**src/rtl/fetch_pkg.sv**
```systemverilog
// Shared types and constants for the instruction-fetch stage.
package fetch_pkg;
    typedef enum logic {
        FILL = 1'b0,
        RUN  = 1'b1
    } fetch_state_e;

    localparam logic [31:0] NOP     = 32'h0000_0000;
    localparam int          PC_STEP = 4;
endpackage

```
**src/rtl/fetch_unit_if_id_reg.sv**
```systemverilog
// IF/ID pipeline register: enable-gated load, synchronous bubble, async clear.
module if_id_reg
    import fetch_pkg::*;
#(
    parameter int N = 32
) (
    input  logic         clk,
    input  logic         rst_n,
    input  logic         en,
    input  logic         bubble,
    input  logic [N-1:0] instr_d,
    input  logic [N-1:0] pc4_d,
    input  logic         valid_d,
    output logic [N-1:0] instr,
    output logic [N-1:0] pc4,
    output logic         valid
);
    always_ff @(posedge clk or negedge rst_n) begin
        if (!rst_n) begin
            instr <= N'(NOP);
            pc4   <= '0;
            valid <= 1'b0;
        end else if (en) begin
            if (bubble) begin
                instr <= N'(NOP);
                pc4   <= '0;
                valid <= 1'b0;
            end else begin
                instr <= instr_d;
                pc4   <= pc4_d;
                valid <= valid_d;
            end
        end
    end
endmodule

```
**src/rtl/fetch_unit.sv**
```systemverilog
// Instruction-fetch stage: PC, one-cycle-latency imem interface, redirect squash, redirect counter.
module fetch_unit
    import fetch_pkg::*;
#(
    parameter int             N        = 32,
    parameter logic [N-1:0]   RESET_PC = '0,
    parameter int             CNT_W    = 16
) (
    input  logic             clk,
    input  logic             rst_n,
    input  logic             stall,
    input  logic             pcsrc,
    input  logic [N-1:0]     branch_target,
    output logic [N-1:0]     imem_addr,
    output logic             imem_en,
    input  logic [N-1:0]     imem_rdata,
    output logic [N-1:0]     if_id_instr,
    output logic [N-1:0]     if_id_pc4,
    output logic             if_id_valid,
    output logic             flush,
    output logic [CNT_W-1:0] redirect_cnt
);
    fetch_state_e     state_q, state_d;
    logic [N-1:0]     pc_q, pc_d;
    logic [N-1:0]     fetched_pc_q, fetched_pc_d;
    logic [CNT_W-1:0] cnt_q, cnt_d;
    logic             en;
    logic             bubble;
    logic [N-1:0]     target;
    logic             unused_tgt_lsbs;

    // Low address bits of the target are forced to word alignment.
    assign target          = {branch_target[N-1:2], 2'b00};
    assign unused_tgt_lsbs = ^branch_target[1:0];

    assign en           = ~stall | pcsrc;
    assign imem_en      = en;
    assign imem_addr    = pc_q;
    assign flush        = pcsrc;
    assign redirect_cnt = cnt_q;

    // A word returning during FILL was issued on the wrong path (or before reset).
    assign bubble = pcsrc | (state_q == FILL);

    always_ff @(posedge clk or negedge rst_n) begin
        if (!rst_n) begin
            state_q      <= FILL;
            pc_q         <= RESET_PC;
            fetched_pc_q <= '0;
            cnt_q        <= '0;
        end else begin
            state_q      <= state_d;
            pc_q         <= pc_d;
            fetched_pc_q <= fetched_pc_d;
            cnt_q        <= cnt_d;
        end
    end

    always_comb begin
        state_d      = state_q;
        pc_d         = pc_q;
        fetched_pc_d = fetched_pc_q;
        cnt_d        = cnt_q;
        if (pcsrc) begin
            state_d = FILL;
            pc_d    = target;
            if (cnt_q != '1)
                cnt_d = cnt_q + 1'b1;
        end else if (!stall) begin
            state_d      = RUN;
            fetched_pc_d = pc_q;
            pc_d         = pc_q + N'(PC_STEP);
        end
    end

    if_id_reg #(.N(N)) u_if_id (
        .clk     (clk),
        .rst_n   (rst_n),
        .en      (en),
        .bubble  (bubble),
        .instr_d (imem_rdata),
        .pc4_d   (fetched_pc_q + N'(PC_STEP)),
        .valid_d (1'b1),
        .instr   (if_id_instr),
        .pc4     (if_id_pc4),
        .valid   (if_id_valid)
    );
endmodule

```
**config.mk**
```make
export PLATFORM = asap7
export DESIGN_NAME = fetch_unit
export DESIGN_NICKNAME = d
export VERILOG_FILES = /design/src/rtl/fetch_pkg.sv /design/src/rtl/fetch_unit_if_id_reg.sv /design/src/rtl/fetch_unit.sv
export SDC_FILE = /design/constraint.sdc
export NUM_CORES = 1
export LEC_CHECK = 0
export BUFFER_PORTS_ARGS = -buffer_cell BUFx2_ASAP7_75t_R
export CORE_ASPECT_RATIO = 1.1
export CORE_MARGIN = 0.5
export CORE_UTILIZATION = 50
export CORNER = TC
export CTS_BUF_LIST = BUFx16f_ASAP7_75t_R
export CTS_CLUSTER_DIAMETER = 30
export DETAILED_ROUTE_END_ITERATION = 8
export PLACE_DENSITY = 0.79
export SLEW_MARGIN = 20
export SYNTH_ARGS = -nofsm -noshare
export SYNTH_HDL_FRONTEND = slang
export SYNTH_SLANG_ARGS = --single-unit
```
**constraint.sdc**
```tcl
# times in ps, capacitances in fF
create_clock -name clk -period 300 [get_ports clk]
set_clock_uncertainty 15 [all_clocks]
set_input_delay 45 -clock clk [delete_from_list [all_inputs] [get_ports clk]]
set_output_delay 45 -clock clk [all_outputs]
set_load 1 [all_outputs]
```
==> impl_metrics.json, run 1 <==
{
  "ys.flop_type": "DFFASRHQNx1",
  "use_m3_pct": 25.5,
  "clk_latency_ps": 61,
  "areaGrowthSynthToFinish_pct": 40.8,
  "crit_arrival_ps": 342,
  "chipWidth_um": 14.4,
  "netlist.area_leader.share_pct": 53.4,
  "overflow": 0,
  "internal_power_uw": 1150,
  "p_comb_share_pct": 25.7,
  "p_sw_share_pct": 32.0,
  "violations": "negative hold slack, negative setup slack",
  "synthSimpleGateAreaFrac_pct": 16.4,
  "start_util_pct": 50.9,
  "synth_seq_area_share_pct": 53.4,
  "synth_comb_area_leader": "simple AND/OR/NAND/NOR gates",
  "drt-initial-drc-count": 182,
  "grt_use_m4_pct": 2.66,
  "cts_buffer_depth": 2,
  "slowest_stage": "DFFASRHQNx1",
  "power_frac_seq_pct": 31.6,
  "reg2reg_depth": 5,
  "grt_first_pass_wirelength_um": 3500,
  "max_cap_viol_count": 0,
  "cp_cell_sequence": "OR5x1 > OR4x2 > OR4x1 > XOR2x2 > AO32x1",
  "stdcell_count": 1221,
  "fmax_mhz": 3130,
  "crit_required_ps": 323,
  "htree_levels": 4,
  "setup_viol": 28,
  "vias": 7971,
  "p_per_area_nw_per_um2": 12100,
  "rsz0062_at_grt": "true",
  "dieArea_um2": 228,
  "min_path_type": "in -> async",
  "dp_slack_ps": -21.6,
  "synth-compound-area-share_pct": 16.1,
  "die_h_um": 15.8,
  "n_antenna_cell": 0,
  "first_pass_iters": 4,
  "power_frac_clock_pct": 42.8,
  "grt_pass1_vias": 7335,
  "hold_viol_final": 3,
  "io_pins": 183,
  "crit_start": "fetched_pc_q[5]",
  "use_m2_pct": 26.6,
  "drc": 0,
  "path_delay_family": "simple AND/OR/NAND/NOR gates",
  "dp_hpwl_um": 1510,
  "synth.area.top_cells": "DFFASRHQNx1, AO32x1, INVx1",
  "vias_per_cell": 6.53,
  "critPathBufInv": 0,
  "dp_cells": 1123,
  "reg2reg_from": "fetched_pc_q[5]",
  "fin_setup_tns_ps": -264,
  "path_class": "reg -> reg",
  "io_buffer_count": 176,
  "ys_ff_latch": 140,
  "cp-start-kind": "register",
  "netlist_area_um2": 99.4,
  "fp.coreArea_um2": 195,
  "rrSetupSlack_ps": -19,
  "synth_cell_types": 30,
  "path_clk_slew_ps": 12,
  "synthCells": 657,
  "cpPeakStageDelay_ps": 63,
  "routabilityCongestion": 0.550,
  "total_power_uw": 1690,
  "crit_fanout": 5,
  "async_reset_ff_share_pct": 100,
  "row_count": 54,
  "clkSinkCount": 140,
  "cts_buffers": 17,
  "cts_tree": "done",
  "root_buffer": "BUFx16f",
  "routed_wl_um": 2210,
  "grt-busiest-layer": "M2",
  "worstMarginPinSlew_ps": 235,
  "final.setup.worst_slack_ps": -19.2,
  "drv_slew": 0,
  "yosys_warnings": 1,
  "power.leakage_uw": 0.103,
  "worstSetupEndpointType": "register",
  "maxSlewHeadroom_pct": 26.7,
  "avgSynthCellArea_um2": 0.151,
  "p_sw_uw": 540,
  "worstReg2RegEnd": "u_if_id.pc4[31]",
  "postLayoutCoreUtil_pct": 71.7,
  "grt_use_total_pct": 12.0,
  "nNetsFinal": 1168,
  "yosysTopAreaCell": "DFFASRHQNx1",
  "drive_above_1_share_pct": 42.0,
  "ant_nets": 0,
  "whs_ps": -3.28,
  "period_share_pct": 106,
  "timing.final.crit_period_ps": 319,
  "grt_max_degree": 100,
  "outcome": "finished, violations left",
  "wl_per_cell_um": 1.81,
  "synthAdderAreaFrac_pct": 0,
  "synth_xor_xnor_area_share_pct": 5.81,
  "vdd_drop_max_mv": 5.32
}
-- registers in the layout (all words and copies together), names as in the netlist --
signal,cells
imem_addr,30
fetched_pc_q,30
u_if_id.pc4,30
u_if_id.valid,1
redirect_cnt,16
state_q,1
u_if_id.instr,32
-- cell type report --
class	count	area, um2
Fill cell	972	55.2
Clock inverter	15	3.18
Tie cell	144	6.30
Tap cell	108	3.15
Clock buffer	17	5.45
Timing Repair Buffer	323	25.5
Sequential cell	140	53.1
Multi-Input combinational cell	360	38.4
Inverter	114	5.00
-- worst max-delay path by stage --
stage	cells after the start	to	slack (ps)
detailed placement	6	imem_addr[20]	-22
global route	5	u_if_id.pc4[31]	-24
floorplan	6	u_if_id.pc4[31]	-38
global placement	5	u_if_id.pc4[31]	-20
CTS	5	u_if_id.pc4[31]	-18
finish	5	u_if_id.pc4[31]	-19
-- cell families (layout without fill, tap and decap cells) --
group	count (synthesis)	in the layout
and+or+nand+nor	177	178
buffers and inverters	156	469
DFF	140	140
other	2	144
xor gates and xnor gates	36	36
AOI/OAI and AO/OA	146	146
-- layout by cell type (no fill, tap or decap), types with 27 or more instances in the layout --
| cell | instances |
|---|---|
| AO32x1 | 62 |
| XNOR2x2 | 28 |
| TIEHIx1 | 140 |
| NAND2x1 | 51 |
| AO21x1 | 29 |
| INVx1 | 113 |
| BUFx2 | 219 |
| BUFx3 | 96 |
| OA21x2 | 32 |
| OR3x1 | 27 |
| DFFASRHQNx1 | 140 |
-- per-stage QoR --
| stage | cell area, um2 | hold WS [ps] |
|---|---|---|
| detailed placement | 126 | 47.2 |
| floorplan | 106 | 8.84 |
| finish | 140 | -3.28 |
| global placement | 126 | 45.5 |
| CTS | 139 | 2.27 |
| global route | 140 | 3.44 |
-- worst register-to-register path, stage delays in order (launching register included) --
cell and delay (ps):
DFFASRHQNx1 63, OR5x1 59, OR4x2 57, OR4x1 46, XOR2x2 36, AO32x1 23
-- power groups by stage --
stage               Sequential (uW)  Combinational (uW)  Clock [uW]
floorplan                       560                 226           0
detailed placement              541                 406           0
global placement                539                 401           0
CTS                             533                 428         728
global route                    537                 454         747
finish                          533                 433         723
-- synthesized netlist by cell type (all sizes together), types with 8 or more instances --
master and n:
OR3 28, OR2 16, INV 114, OAI21 15
AND2 21, XOR2 8, XNOR2 28, NAND2 51
AND3 15, BUF 42, AO32 62, OR5 12
OR4 21, NOR2 8, DFFASRHQN 140, AO21 29
OA21 32
-- repair_timing --
action / CTS / global route
endpoints found under the hold margin: 44 / 0
gates resized for setup: 2 / 0
gates cloned: 1 / 0
hold buffers: 44 / 0
pin swaps: 16 / 19
setup buffers: 15 / 6
setup endpoints to repair: 36 / 45
-- per-layer routing --
layer  part of all wire, %  routed length, um  vias to the layer above
M1                       -                  -                     2974
M2                      33                729                     4223
M3                      52               1160                      636
M4                      10                232                      138
M5                     4.3                 94                        0
M6                       0                  0                        0
M7                       0                  0                        -
Note: power is estimated with default switching activity, not from simulation.
==> run 2, diff against run 1 <==
Settings changed: RECOVER_POWER from default to 25.
==> impl_metrics.json, run 2 (same netlist as run 1, synthesis figures left out) <==
{
  "min_path_type": "in -> reg",
  "power.leakage_uw": 0.102,
  "vias": 7939,
  "rrSetupSlack_ps": -19,
  "die_h_um": 15.8,
  "setup_viol": 28,
  "final_cell_area_um2": 140,
  "path_clk_slew_ps": 13,
  "final_cell_mix": "BUFx2, DFFASRHQNx1, TIEHIx1",
  "overflow": 0,
  "hold_path_depth": 3,
  "io_buffer_count": 176,
  "crit_arrival_ps": 342,
  "reg2reg_from": "fetched_pc_q[5]",
  "dieArea_um2": 228,
  "total_power_uw": 1690,
  "root_buffer": "BUFx16f",
  "wl_per_cell_um": 1.81,
  "period_share_pct": 106,
  "drc": 0,
  "violations": "max-slew violations, negative setup slack",
  "grt_first_pass_wirelength_um": 3500,
  "worstMarginPinSlew_ps": 462,
  "dp_cells": 1123,
  "largest_reg_flops": 32,
  "m2_length_um": 730,
  "fin_setup_tns_ps": -260,
  "drv_slew": 100,
  "crit_fanout": 5,
  "hold_viol_final": 0,
  "grt_max_degree": 100,
  "cts_tree": "done",
  "stdcell_count": 1221,
  "reg2reg_depth": 5,
  "drive_above_1_share_pct": 42.0,
  "areaGrowthSynthToFinish_pct": 40.7,
  "first_pass_iters": 3,
  "p_per_area_nw_per_um2": 12100,
  "grt_use_total_pct": 12.0,
  "path_class": "reg -> reg",
  "nNetsFinal": 1168,
  "max_cap_viol_count": 0,
  "ant_nets": 0,
  "hp-start": "branch_target[4]",
  "grt_pass1_vias": 7335,
  "routed-wl-m4_um": 234,
  "final.setup.worst_slack_ps": -19.2,
  "io_pins": 183,
  "htree_levels": 4,
  "rsz0062_at_grt": "true",
  "fp.coreArea_um2": 195,
  "maxSlewHeadroom_pct": -44.5,
  "place_area_um2": 126,
  "crit_required_ps": 323,
  "clkSinkCount": 140,
  "holdPathEnd": "imem_addr[4]",
  "cts_buffer_depth": 2,
  "cpPeakStageDelay_ps": 63,
  "slowest_stage": "DFFASRHQNx1",
  "start_util_pct": 50.9,
  "fmax_mhz": 3130,
  "vias_per_cell": 6.50,
  "worstSetupEndpointType": "register",
  "outcome": "finished, violations left",
  "routed_wl_um": 2210,
  "cts_buffers": 17,
  "postLayoutCoreUtil_pct": 71.7,
  "clk_latency_ps": 61,
  "vdd_drop_max_mv": 5.32,
  "worstReg2RegEnd": "u_if_id.pc4[31]",
  "cp-start-kind": "register",
  "dp_hpwl_um": 1510,
  "regMostFlops": "u_if_id.instr",
  "chipWidth_um": 14.4,
  "dr_wl_m3_um": 1150,
  "routabilityCongestion": 0.550,
  "n_antenna_cell": 0,
  "final_common_cell": "BUFx2",
  "cp_cell_sequence": "OR5x1 > OR4x2 > OR4x1 > XOR2x2 > AO32x1",
  "row_count": 54,
  "drt-initial-drc-count": 206,
  "timing.final.crit_period_ps": 319
}
run 2: power by group:
group	switching (uW)	internal (uW)	total (uW)
Sequential	40.3	493	534
Clock	301	423	724
Combinational	200	233	433
Total	541	1150	1690
run 2: area by class of cell:
class	count	area, um2
flip-flops and latches	140	53.1
clock buffers	17	5.45
inverters	114	5.00
clock inverters	15	3.18
multi-input cells	360	38.4
well taps	108	3.15
tie cells	144	6.30
fillers	972	55.3
repair buffers	323	25.4
run 2: worst max path at each step:
stage	from	to	slack, ps	cells past startpoint
finish	fetched_pc_q[5]	u_if_id.pc4[31]	-19	5
CTS	fetched_pc_q[2]	u_if_id.pc4[31]	-18	5
global route	fetched_pc_q[6]	u_if_id.pc4[31]	-24	5
floorplan	fetched_pc_q[2]	u_if_id.pc4[31]	-38	6
detailed placement	imem_addr[4]	imem_addr[20]	-22	6
global placement	fetched_pc_q[6]	u_if_id.pc4[31]	-20	5
run 2: critical path, delay by kind of cell (launching register included):
family           cells  cell delay (ps)
AND/OR/NAND/NOR      3              160
flip-flops           1               63
XOR/XNOR             1               36
AO/OA/AOI/OAI        1               23
run 2: timing repair:
| item | 4_1_cts | 5_1_grt |
|---|---|---|
| pin swaps | 16 | 19 |
| gates cloned | 1 | 0 |
| hold endpoints to repair | 44 | 0 |
| gates resized for setup | 2 | 0 |
| setup buffers | 15 | 6 |
| endpoints found under the setup margin | 36 | 45 |
| hold buffers | 44 | 0 |
run 2: stage by stage:
| stage | hold WS [ps] | setup WS, ps |
|---|---|---|
| 4_1_cts | 2.27 | -18.5 |
| 5_1_grt | 3.44 | -23.7 |
| 3_3_place_gp | 45.5 | -19.6 |
| 2_1_floorplan | 8.84 | -38.1 |
| 3_5_place_dp | 47.2 | -21.6 |
| 6_report | 6.15 | -19.2 |
run 2: routing by layer:
metal | part of all wire (%) | up-vias | track usage, %
M2 | 33 | 4231 | 26.6
M3 | 52 | 602 | 25.5
M6 | 0 | 0 | 0
M5 | 4.4 | 0 | 3.93
M4 | 11 | 132 | 2.66
M1 | - | 2974 | -
M7 | 0 | - | 0
